**config.mk**
```make
export PLATFORM = ihp-sg13g2
export DESIGN_NAME = i2s_tx_flat
export DESIGN_NICKNAME = d
export VERILOG_FILES = /design/src/rtl/i2s_tx_if.sv /design/src/rtl/i2s_tx.sv /design/src/flat_wrapper.sv
export SDC_FILE = /design/constraint.sdc
export NUM_CORES = 1
export LEC_CHECK = 0
export ABC_AREA = 1
export ABC_CLOCK_PERIOD_IN_PS = 2000
export CAP_MARGIN = 20
export CELL_PAD_IN_SITES_DETAIL_PLACEMENT = 0
export CELL_PAD_IN_SITES_GLOBAL_PLACEMENT = 1
export CORE_MARGIN = 20
export CORE_UTILIZATION = 50
export DETAILED_ROUTE_END_ITERATION = 10
export DONT_BUFFER_PORTS = 1
export PLACE_DENSITY = 0.88
export REMOVE_ABC_BUFFERS = 1
export SETUP_SLACK_MARGIN = 0.05
export SLEW_MARGIN = 10
export SYNTH_ARGS = -nofsm -noshare
export SYNTH_HDL_FRONTEND = slang
export SYNTH_SLANG_ARGS = --single-unit
export TNS_END_PERCENT = 100
```
**constraint.sdc**
```tcl
create_clock -name clk -period 2 [get_ports clk]
set_input_delay 0.1 -clock clk [delete_from_list [all_inputs] [get_ports clk]]
set_output_delay 0.1 -clock clk [all_outputs]
set_load 0.02 [all_outputs]
```
**src/rtl/i2s_tx_if.sv**
```systemverilog
// i2s_tx_if: stereo sample hand-off from the synthesis engine to the I2S
// transmitter.
//   left, right   : two's-complement channel samples
//   sample_valid  : producer has a stereo sample on left/right
//   sample_ready  : transmitter's one-entry pending buffer is empty
// master = sample producer, slave = i2s_tx.
interface i2s_tx_if #(
  parameter int unsigned WIDTH = 24
);
  logic [WIDTH-1:0] left;
  logic [WIDTH-1:0] right;
  logic             sample_valid;
  logic             sample_ready;

  modport master (
    output left,
    output right,
    output sample_valid,
    input  sample_ready
  );

  modport slave (
    input  left,
    input  right,
    input  sample_valid,
    output sample_ready
  );
endinterface

```
**src/rtl/i2s_tx.sv**
```systemverilog
// i2s_tx: I2S serial transmitter. Derives sclk from the divider's mclk level,
// frames on the divider's lrck level and shifts one stereo sample per frame
// MSB-first with the standard one-bit delay. A left frame with no pending
// sample is sent as silence and flagged on underrun.
//   clk, rst     : system clock, synchronous active-high reset
//   mclk, lrck   : divider clock levels (synchronous to clk)
//   smp          : sample hand-off (slave side, one-entry buffer)
//   sclk, sdata  : I2S bit clock and serial data
//   lrck_o       : lrck delayed one clk, aligned with sclk/sdata
//   underrun     : one-cycle pulse when a left frame starts empty
module i2s_tx #(
  parameter int unsigned WIDTH     = 24,
  parameter int unsigned SCLK_HALF = 4
) (
  input  logic    clk,
  input  logic    rst,
  input  logic    mclk,
  input  logic    lrck,
  i2s_tx_if.slave smp,
  output logic    sclk,
  output logic    sdata,
  output logic    lrck_o,
  output logic    underrun
);
  localparam int unsigned CNT_W = (SCLK_HALF > 1) ? $clog2(SCLK_HALF) : 1;
  localparam int unsigned BIT_W = $clog2(WIDTH + 1);

  // lrck_o doubles as the registered lrck copy used for edge detection.
  logic             mclk_d;
  logic [CNT_W-1:0] cnt, cnt_nxt;
  logic [BIT_W-1:0] bits, bits_nxt;
  logic [WIDTH-1:0] shifter, shifter_nxt;
  logic [WIDTH-1:0] right_hold, right_hold_nxt;
  logic [WIDTH-1:0] pend_l, pend_l_nxt;
  logic [WIDTH-1:0] pend_r, pend_r_nxt;
  logic             full, full_nxt;
  logic             ready_q;
  logic             sclk_nxt, sdata_nxt, underrun_nxt;
  logic             mclk_rise_c, lrck_edge_c, left_edge_c, right_edge_c;
  logic             handshake_c, div_wrap_c;

  // Next-state logic: buffer, frame loads, sclk divider and bit shifting.
  always_comb begin
    mclk_rise_c    = mclk & ~mclk_d;
    lrck_edge_c    = lrck ^ lrck_o;
    left_edge_c    = lrck_edge_c & ~lrck;
    right_edge_c   = lrck_edge_c & lrck;
    handshake_c    = smp.sample_valid & ready_q;
    div_wrap_c     = mclk_rise_c && (cnt == CNT_W'(SCLK_HALF - 1));

    cnt_nxt        = cnt;
    bits_nxt       = bits;
    shifter_nxt    = shifter;
    right_hold_nxt = right_hold;
    pend_l_nxt     = pend_l;
    pend_r_nxt     = pend_r;
    full_nxt       = full;
    sclk_nxt       = sclk;
    sdata_nxt      = sdata;
    underrun_nxt   = 1'b0;

    // ready_q tracks ~full, so a handshake never meets a consuming left edge;
    // a handshake on an empty left edge lands in the buffer for the next frame.
    if (handshake_c) begin
      pend_l_nxt = smp.left;
      pend_r_nxt = smp.right;
      full_nxt   = 1'b1;
    end

    if (left_edge_c) begin
      if (full) begin
        shifter_nxt    = pend_l;
        right_hold_nxt = pend_r;
        full_nxt       = 1'b0;
      end else begin
        shifter_nxt    = '0;
        right_hold_nxt = '0;
        underrun_nxt   = 1'b1;
      end
    end else if (right_edge_c) begin
      shifter_nxt = right_hold;
    end

    // Frame edge restarts the bit clock phase and suppresses any divider toggle.
    if (lrck_edge_c) begin
      cnt_nxt   = '0;
      sclk_nxt  = 1'b0;
      sdata_nxt = 1'b0;
      bits_nxt  = '0;
    end else if (mclk_rise_c) begin
      if (div_wrap_c) begin
        cnt_nxt  = '0;
        sclk_nxt = ~sclk;
        // Data changes on sclk falling so it is stable at the DAC's rising sample.
        if (sclk) begin
          if (bits < BIT_W'(WIDTH)) begin
            sdata_nxt   = shifter[WIDTH-1];
            shifter_nxt = {shifter[WIDTH-2:0], 1'b0};
            bits_nxt    = bits + 1'b1;
          end else begin
            sdata_nxt = 1'b0;
          end
        end
      end else begin
        cnt_nxt = cnt + 1'b1;
      end
    end
  end

  // State register; ready is held low while in reset.
  always_ff @(posedge clk) begin
    if (rst) begin
      mclk_d     <= 1'b0;
      lrck_o     <= 1'b0;
      cnt        <= '0;
      bits       <= '0;
      shifter    <= '0;
      right_hold <= '0;
      pend_l     <= '0;
      pend_r     <= '0;
      full       <= 1'b0;
      ready_q    <= 1'b0;
      sclk       <= 1'b0;
      sdata      <= 1'b0;
      underrun   <= 1'b0;
    end else begin
      mclk_d     <= mclk;
      lrck_o     <= lrck;
      cnt        <= cnt_nxt;
      bits       <= bits_nxt;
      shifter    <= shifter_nxt;
      right_hold <= right_hold_nxt;
      pend_l     <= pend_l_nxt;
      pend_r     <= pend_r_nxt;
      full       <= full_nxt;
      ready_q    <= ~full_nxt;
      sclk       <= sclk_nxt;
      sdata      <= sdata_nxt;
      underrun   <= underrun_nxt;
    end
  end

  assign smp.sample_ready = ready_q;
endmodule

```
**src/flat_wrapper.sv**
```systemverilog
// flat-port wrapper written by rule: the top's interface ports become plain ports
module i2s_tx_flat 
#(
  parameter int unsigned WIDTH     = 24,
  parameter int unsigned SCLK_HALF = 4
)
  (clk, rst, mclk, lrck, sclk, sdata, lrck_o, underrun, smp_left, smp_right, smp_sample_valid, smp_sample_ready);
  i2s_tx_if #(.WIDTH(WIDTH)) smp_i ();
  input  logic clk;
  input  logic rst;
  input  logic mclk;
  input  logic lrck;
  output logic sclk;
  output logic sdata;
  output logic lrck_o;
  output logic underrun;
  input wire logic [$bits(smp_i.left)-1:0] smp_left;
  input wire logic [$bits(smp_i.right)-1:0] smp_right;
  input wire logic [$bits(smp_i.sample_valid)-1:0] smp_sample_valid;
  output wire logic [$bits(smp_i.sample_ready)-1:0] smp_sample_ready;
  assign smp_i.left = smp_left;
  assign smp_i.right = smp_right;
  assign smp_i.sample_valid = smp_sample_valid;
  assign smp_sample_ready = smp_i.sample_ready;
  i2s_tx #(.WIDTH(WIDTH), .SCLK_HALF(SCLK_HALF)) u_core (.clk(clk), .rst(rst), .mclk(mclk), .lrck(lrck), .smp(smp_i), .sclk(sclk), .sdata(sdata), .lrck_o(lrck_o), .underrun(underrun));
endmodule
```
==> results.cfg, run 1 <==
[timing]
final.setup_skew_ns = 0.00648
max-slew-margin-rel_pct = 77.8
finalSetupViolCount = 0
fin_crit_ns = 1.45
worst_pin_slew_ns = 0.557
max_freq_mhz = 688
hold_viol_final = 0
hold_ws_ns = 0.00190
setup-tns-final_ns = 0
fin_crit_sh_pct = 72.7
drv_fanout = 1
rsz0062_at_grt = false
slew_viol_final = 0

[detailed_routing]
drtPass1Iterations = 4
drc = 0
routed_wl_um = 15100
via_count = 3913
drt-wirelength-per-cell_um = 19.7
detail_route.vias_per_cell = 5.10
drtIter0Drc = 142
final_antenna_net_count = 0

[worst_setup_path]
crit_slowest_cell = nor2_1
r2r_cells = 7
cp_common_cell = nand2_1
crit_chain = nand2_1 -> nor2_1 -> buf_4 -> nand2_1 -> nand3_1 -> nand3_1 -> nand2_1
r2r_setup_slack_ns = 0.55
critPathMaxFanout = 8
path_class = reg -> reg
endpoint_kind = flip-flop
cp_slowest_stage_delay_ns = 0.44
cp-start-kind = flip-flop
critPathArrivalTime_ns = 1.67
r2r-start = u_core.lrck_o
cp_top_family = simple AND/OR/NAND/NOR gates
worst_ep_required_time_ns = 2.22
r2r_end = u_core.shifter[13]
cp_num_buf_inv = 1

[logic_synthesis]
avgSynthCellArea_sq_um = 16.0
yosys.area.top_type = dfrbpq_1
synth_area_leaders = dfrbpq_1, nand2_1, a21oi_1, o21ai_1, nand3_1
synth.cell_area_sq_um = 9060
ys_ff_latch = 110
yosysUniqueCellTypes = 22
synth-warning-count = 1
synth_top_area_share_pct = 59.5
postSynthCellCount = 567
synth_seq_area_share_pct = 59.5

[clocking]
cts_setup_buffers = 0
clkLatencyLatePin_ns = 0.34
clk_transition_reported_paths_ns = 0.04
tritoncts = built
h-tree-depth = 4
cts_buffer_depth = 2
cts_buffers = 17
cts_sinks = 110
cts_root_buffer = buf_4

[layout]
area_growth_pct = 24.2
nNetsFinal = 821
layout_commonest_cell = nand2_1
n_antenna_cell = 0
layout_common_cells = nand2_1, dfrbpq_1, tiehi
drive_gt1_share_pct = 3.91

[placed_design]
dp_hpwl_um = 11300
port_buffers = 0
gp_congestion = 0.500

[worst_hold_path]
min_path_cells = 3
min_path_type = in -> reg
hold_path_startpoint = rst
hold_end = u_core.pend_r[3]

[die]
start_util_pct = 52.5
die_area_sq_um = 30500
die_h_um = 175
rows = 34
ioPinCount = 58
core_area_sq_um = 17300
die_w_um = 175
tap_cells = 0

[status]
violations = fanout limit
run_status = complete, but fails checks

[global_routing]
grt_pass1_wl_um = 25300
grt_use_total_pct = 6.94
gr-total-overflow = 0
grt_start_max_net_pins = 30
first_global_vias = 4254
antenna_found_initial = 0

[power_and_ir_drop]
ir_drop_mv = 10.7
power_density_nw_per_um2 = 394
leakage_nw = 434

[flow_run]
max_cap_violations = 0
metrics by stage:
step           cell area (sq um)  std cells  total power [mW]  setup WS (ns)  util, %
2_1_floorplan               9540        637              3.24         -0.204        -
3_3_place_gp                9980        693              3.29          0.539     57.8
3_5_place_dp                9980        693              3.29          0.556     57.8
4_1_cts                    11200        763              4.46          0.535     65.0
5_1_grt                    11300        768              4.57          0.400     65.2
6_report                   11300        768              4.43          0.546     65.2
repair_timing:
item	CTS	global route
hold buffers	51	0
gates resized for setup	0	0
hold endpoints to repair	83	0
cell type report:
cell class | count | area (sq um)
clock buffers | 17 | 392
clock inverters | 2 | 10.9
fillers | 878 | 6020
inverters | 59 | 323
multi-input cells | 358 | 3030
flip-flops and latches | 110 | 5390
tie cells | 110 | 798
repair buffers | 112 | 1320
per-layer routing:
metal   GRT usage (%)  wire (um)
Metal2           17.4       8530
Metal3           11.1       6460
Metal4              0        139
Metal5              0          0
sequential cells by signal, summed over array words and instances, names as in the netlist:
register / count
u_core.pend_l: 24
u_core.pend_r: 24
u_core.right_hold: 24
u_core.shifter: 24
u_core.bits: 5
u_core.cnt: 2
u_core.full: 1
u_core.lrck_o: 1
u_core.mclk_d: 1
u_core.sclk: 1
u_core.sdata: 1
u_core.smp.sample_ready: 1
u_core.underrun: 1
synth_stat cells:
cell      count
tiehi         1
buf_1        36
xnor2_1       2
nor2_2        1
and2_1        1
inv_2         1
nand3_1      48
dfrbpq_1    110
buf_8         2
a22oi_1      25
nor2b_1       6
nor3_1        6
nand2_2       1
buf_2         1
nor2_1       37
nand3b_1      1
inv_1        58
o21ai_1      49
a21oi_1      53
nor3_2        1
nand2_1     126
and3_1        1
worst max path at each step:
stage	cells after the start	from	end
3_5_place_dp	7	u_core.lrck_o	u_core.shifter[21]
6_report	7	u_core.lrck_o	u_core.shifter[13]
4_1_cts	7	u_core.lrck_o	u_core.shifter[21]
2_1_floorplan	6	u_core.lrck_o	u_core.shifter[10]
3_3_place_gp	7	u_core.lrck_o	u_core.shifter[6]
5_1_grt	6	u_core.lrck_o	u_core.shifter[1]
where the power goes:
group / internal [mW] / switching, mW
registers: 3.07 / 0.0289
clock network: 0.607 / 0.492
logic: 0.101 / 0.136
worst min-delay path, stage by stage:
cell	delay, ns
inv_1	0.10
o21ai_1	0.07
a21oi_1	0.03
cells by family (layout without fill, tap and decap cells):
family	after synthesis	after routing	synth area share, %
flops	110	110	59.5
compound gates	127	127	13.2
buf+inv	98	190	7.07
simple gates	229	229	19.9
xor+xnor	2	2	0.320
other cells	1	110	0.0801
Note: power is estimated with default switching activity, not from simulation.
==> run 2, diff against run 1 <==
--- a/config.mk
+++ b/config.mk
@@ -6,15 +6,15 @@
 export NUM_CORES = 1
 export LEC_CHECK = 0
 export ABC_AREA = 1
-export ABC_CLOCK_PERIOD_IN_PS = 2000
+export ABC_CLOCK_PERIOD_IN_PS = 1360
 export CAP_MARGIN = 20
 export CELL_PAD_IN_SITES_DETAIL_PLACEMENT = 0
 export CELL_PAD_IN_SITES_GLOBAL_PLACEMENT = 1
 export CORE_MARGIN = 20
-export CORE_UTILIZATION = 50
+export CORE_UTILIZATION = 49
 export DETAILED_ROUTE_END_ITERATION = 10
 export DONT_BUFFER_PORTS = 1
-export PLACE_DENSITY = 0.88
+export PLACE_DENSITY = 0.86
 export REMOVE_ABC_BUFFERS = 1
 export SETUP_SLACK_MARGIN = 0.05
 export SLEW_MARGIN = 10
==> constraint.sdc (replaced) <==
create_clock -name clk -period 1.36 [get_ports clk]
set_input_delay 0.068 -clock clk [delete_from_list [all_inputs] [get_ports clk]]
set_output_delay 0.068 -clock clk [all_outputs]
set_load 0.02 [all_outputs]
==> run 2 against run 1 <==
Effect of this change: the run still ends with fanout limit unresolved; sequential power increased by 47%; maximum frequency grew 20%; critical path depth decreased by 1; via count is 5.1% higher; sequential share of layout area is 0.59 points lower; cell area grew 1.3%; combinational power grew 56%; routed wire length is 6.5% higher; clock power is 48% higher; register-to-register slack got worse by 0.40 ns; core utilization fell by 1.7 points; die area up 1.6%.
==> results.cfg, run 2 (synthesis results as in run 1) <==
[layout]
nNetsFinal = 834
layout_common_cells = nand2_1, dfrbpq_1, tiehi
area_growth_pct = 25.8
layout_commonest_cell = nand2_1
drive_gt1_share_pct = 4.48
fin_cells = 781
n_antenna_cell = 0

[die]
tap_cells = 0
ioPinCount = 58
die_area_sq_um = 31000
core_area_sq_um = 18000
rows = 35
die_h_um = 176
start_util_pct = 50.4
die_w_um = 176

[status]
run_status = complete, but fails checks
violations = fanout limit

[clocking]
h-tree-depth = 4
clkLatencyLatePin_ns = 0.34
cts_sinks = 110
cts_buffers = 17
clk_transition_reported_paths_ns = 0.04
cts_buffer_depth = 2
cts_root_buffer = buf_4
tritoncts = built

[detailed_routing]
via_count = 4112
detail_route.vias_per_cell = 5.27
routed_wl_um = 16100
drtIter0Drc = 127
drc = 0
final_antenna_net_count = 0
drtPass1Iterations = 4
drt-wirelength-per-cell_um = 20.6

[timing]
drv_fanout = 1
hold_viol_final = 0
max_freq_mhz = 822
fin_crit_sh_pct = 89.4
setup-tns-final_ns = 0
rsz0062_at_grt = false
max-slew-margin-rel_pct = 84.4
final.setup_skew_ns = 0.00335
finalSetupViolCount = 0
slew_viol_final = 0
fin_crit_ns = 1.22
postLayoutSetupSlackWorst_ns = 0.144
worst_pin_slew_ns = 0.392

[power_and_ir_drop]
switching_share_pct = 15.1
power_density_nw_per_um2 = 575
comb_power_share_pct = 5.6
leakage_nw = 470
switching_power_uw = 989
ir_drop_mv = 14.3
fin_total_pwr_mw = 6.56
clkPwrFrac_pct = 24.9
intPower_mw = 5.57
seqPwrFrac_pct = 69.5

[global_routing]
gr-total-overflow = 0
grt_use_total_pct = 7.08
antenna_found_initial = 0
grt_pass1_wl_um = 25600
grt_start_max_net_pins = 25
first_global_vias = 4284

[placed_design]
placedCellCount = 701
port_buffers = 0
gp_congestion = 0.497
dp_hpwl_um = 11900
dpl_worst_slack_ns = 0.0822

[worst_setup_path]
worst_ep_required_time_ns = 1.58
path_class = reg -> reg
critPathMaxFanout = 5
endpoint_kind = flip-flop
critPathArrivalTime_ns = 1.44
cp-start-kind = flip-flop

[flow_run]
max_cap_violations = 0

[worst_hold_path]
min_path_type = in -> reg
run 2: changes by cell type in the layout (fill, tap and decap cells not counted):
| cell | previous run | this run |
|---|---|---|
| nand2_1 | 126 | 125 |
| nand2_2 | 1 | 2 |
| buf_4 | 3 | 4 |
| buf_2 | 6 | 10 |
| buf_8 | 17 | 16 |
| buf_1 | 52 | 56 |
| dlygate4sd3_1 | 51 | 56 |
run 2: worst paths after layout:
check / slack [ns] / to / start / cells after the start
hold reg to reg: 0.29 / u_core.shifter[1] / u_core.shifter[0] / 2
hold / removal: 0.02 / u_core.right_hold[17] / lrck / 4
setup reg to reg: 0.14 / u_core.cnt[0] / u_core.lrck_o / 6
setup / recovery: 0.14 / u_core.cnt[0] / u_core.lrck_o / 6
run 2: layer usage:
layer | vias up | wire (um) | global-route usage (%)
Metal3 | 54 | 6890 | 10.8
Metal5 | - | 0 | 0
Metal1 | 2251 | - | -
Metal4 | 0 | 253 | 0
Metal2 | 1807 | 8980 | 18.4
run 2: critical path, stage by stage (launching register included):
cell and delay, ns:
dfrbpq_1 0.23, xnor2_1 0.11, buf_2 0.11, buf_2 0.09
nand2_1 0.07, nor3_1 0.09, dlygate4sd3_1 0.39
run 2: cell type report:
cell class / instances / area (sq um)
multi-input combinational: 358 / 3030
fill: 925 / 6570
sequential: 110 / 5390
timing repair buffer: 125 / 1460
tie: 110 / 798
inverter: 59 / 323
clock buffer: 17 / 392
clock inverter: 2 / 10.9
run 2: through the flow:
step	hold WS, ns	utilization [%]	cell area (sq um)
2_1_floorplan	0.121	-	9540
3_3_place_gp	0.151	55.8	10000
3_5_place_dp	0.151	55.8	10000
4_1_cts	0.0431	63.2	11400
5_1_grt	0.00391	63.4	11400
6_report	0.0180	63.4	11400
run 2: power by group through the flow:
stage / clock [mW] / combinational, mW / sequential [mW]
global placement: 0 / 0.240 / 4.61
finish: 1.63 / 0.370 / 4.56
CTS: 1.68 / 0.353 / 4.56
floorplan: 0 / 0.173 / 4.59
detailed placement: 0 / 0.248 / 4.61
global route: 1.77 / 0.415 / 4.56
run 2: timing repair:
action                                  in CTS  in global routing
endpoints found under the setup margin       0                 21
gates resized for setup                      0                  3
hold endpoints to repair                    82                  0
hold buffers                                56                  0
setup buffers                                0                  2
==> run 3, diff against run 2 <==
--- a/config.mk
+++ b/config.mk
@@ -6,7 +6,7 @@
 export NUM_CORES = 1
 export LEC_CHECK = 0
 export ABC_AREA = 1
-export ABC_CLOCK_PERIOD_IN_PS = 1360
+export ABC_CLOCK_PERIOD_IN_PS = 1300
 export CAP_MARGIN = 20
 export CELL_PAD_IN_SITES_DETAIL_PLACEMENT = 0
 export CELL_PAD_IN_SITES_GLOBAL_PLACEMENT = 1
==> constraint.sdc (replaced) <==
create_clock -name clk -period 1.3 [get_ports clk]
set_input_delay 0.065 -clock clk [delete_from_list [all_inputs] [get_ports clk]]
set_output_delay 0.065 -clock clk [all_outputs]
set_load 0.02 [all_outputs]
==> run 3 against run 2 <==
Effect of this change: clock power grew 4%; the run still ends with fanout limit unresolved; die area stayed put; highest routed layer is now Metal5; global-route usage about the same; sequential cell count unchanged; maximum frequency is 3.6% higher; total power rose by 4.6%.
==> results.cfg, run 3 (synthesis results as in run 1) <==
[worst_setup_path]
critPathMaxFanout = 7
worst_ep_required_time_ns = 1.51
cp-start-kind = flip-flop
critPathArrivalTime_ns = 1.39
r2r_setup_slack_ns = 0.13
path_class = reg -> reg
endpoint_kind = flip-flop

[detailed_routing]
drt-wirelength-per-cell_um = 20.3
detail_route.vias_per_cell = 5.21
final_antenna_net_count = 0
via_count = 4078
drtPass1Iterations = 4
drtIter0Drc = 148
routed_wl_um = 15900
drc = 0

[layout]
nNetsFinal = 835
drive_gt1_share_pct = 4.22
stdcell_area_sq_um = 11400
postLayoutCoreUtil_pct = 63.4
fin_cells = 782
layout_commonest_cell = nand2_1
layout_common_cells = nand2_1, dfrbpq_1, tiehi
area_growth_pct = 25.8
n_antenna_cell = 0

[timing]
postLayoutSetupSlackWorst_ns = 0.127
final.setup_skew_ns = 0.00425
worst_pin_slew_ns = 0.225
setup-tns-final_ns = 0
drv_fanout = 1
fin_crit_sh_pct = 90.3
rsz0062_at_grt = false
hold_ws_ns = 0.0666
max_freq_mhz = 852
finalSetupViolCount = 0
hold_viol_final = 0
slew_viol_final = 0
max-slew-margin-rel_pct = 91.0
fin_crit_ns = 1.17

[die]
ioPinCount = 58
tap_cells = 0
start_util_pct = 50.4
die_h_um = 176
die_w_um = 176
die_area_sq_um = 31000
rows = 35
core_area_sq_um = 18000

[clocking]
h-tree-depth = 4
clkLatencyLatePin_ns = 0.33
cts_root_buffer = buf_4
cts_buffers = 17
tritoncts = built
clk_transition_reported_paths_ns = 0.04
cts_buffer_depth = 2
cts_sinks = 110

[power_and_ir_drop]
seqPwrFrac_pct = 69.5
comb_power_share_pct = 5.7
switching_power_mw = 1.03
leakage_nw = 471
ir_drop_mv = 6.61
fin_total_pwr_mw = 6.86
clkPwrFrac_pct = 24.8
intPower_mw = 5.83
switching_share_pct = 15.0
power_density_nw_per_um2 = 601

[placed_design]
dpl_worst_slack_ns = 0.0702
placedCellCount = 702
dp_hpwl_um = 12000
gp_congestion = 0.500
port_buffers = 0
place_area_sq_um = 10000

[global_routing]
grt_use_total_pct = 7.07
first_global_vias = 4242
grt_start_max_net_pins = 27
grt_pass1_wl_um = 25700
gr-total-overflow = 0
antenna_found_initial = 0

[status]
run_status = complete, but fails checks
violations = fanout limit

[flow_run]
max_cap_violations = 0

[worst_hold_path]
min_path_type = in -> reg
## run 3: area by class of cell
type	count	area [sq um]
clock buffers	17	392
clock inverters	2	10.9
fillers	924	6570
inverters	59	323
multi-input cells	358	3030
flip-flops and latches	110	5390
tie cells	110	798
repair buffers	126	1460
## run 3: timing repair
item                                    4_1_cts  5_1_grt
endpoints found under the hold margin        82        0
endpoints found under the setup margin        2       11
pin swaps                                     0        1
hold buffers                                 55        0
setup buffers                                 0        2
gates resized for setup                       1        3
## run 3: layer usage
layer	GRT usage (%)	routed length, um
Metal2	17.8	8630
Metal3	11.2	6880
Metal4	0	346
Metal5	0	3
## run 3: worst max-delay path, stage by stage (launching register included)
cell and delay [ns]:
dfrbpq_1 0.24, xnor2_1 0.19, buf_1 0.12, nand2_2 0.06
nor2_2 0.12, buf_1 0.18, nand2_1 0.08, nand2_1 0.04
## run 3: worst paths after layout
path / start / end / cells past startpoint
max: u_core.lrck_o / u_core.shifter[8] / 7
min: lrck / u_core.shifter[19] / 7
max reg2reg: u_core.lrck_o / u_core.shifter[8] / 7
min reg2reg: u_core.shifter[0] / u_core.shifter[1] / 2
## run 3: power groups by stage
| stage | sequential, mW | clock [mW] | combinational [mW] |
|---|---|---|---|
| floorplan | 4.80 | 0 | 0.181 |
| global placement | 4.82 | 0 | 0.253 |
| detailed placement | 4.82 | 0 | 0.262 |
| CTS | 4.77 | 1.75 | 0.374 |
| global route | 4.77 | 1.84 | 0.439 |
| finish | 4.77 | 1.70 | 0.389 |
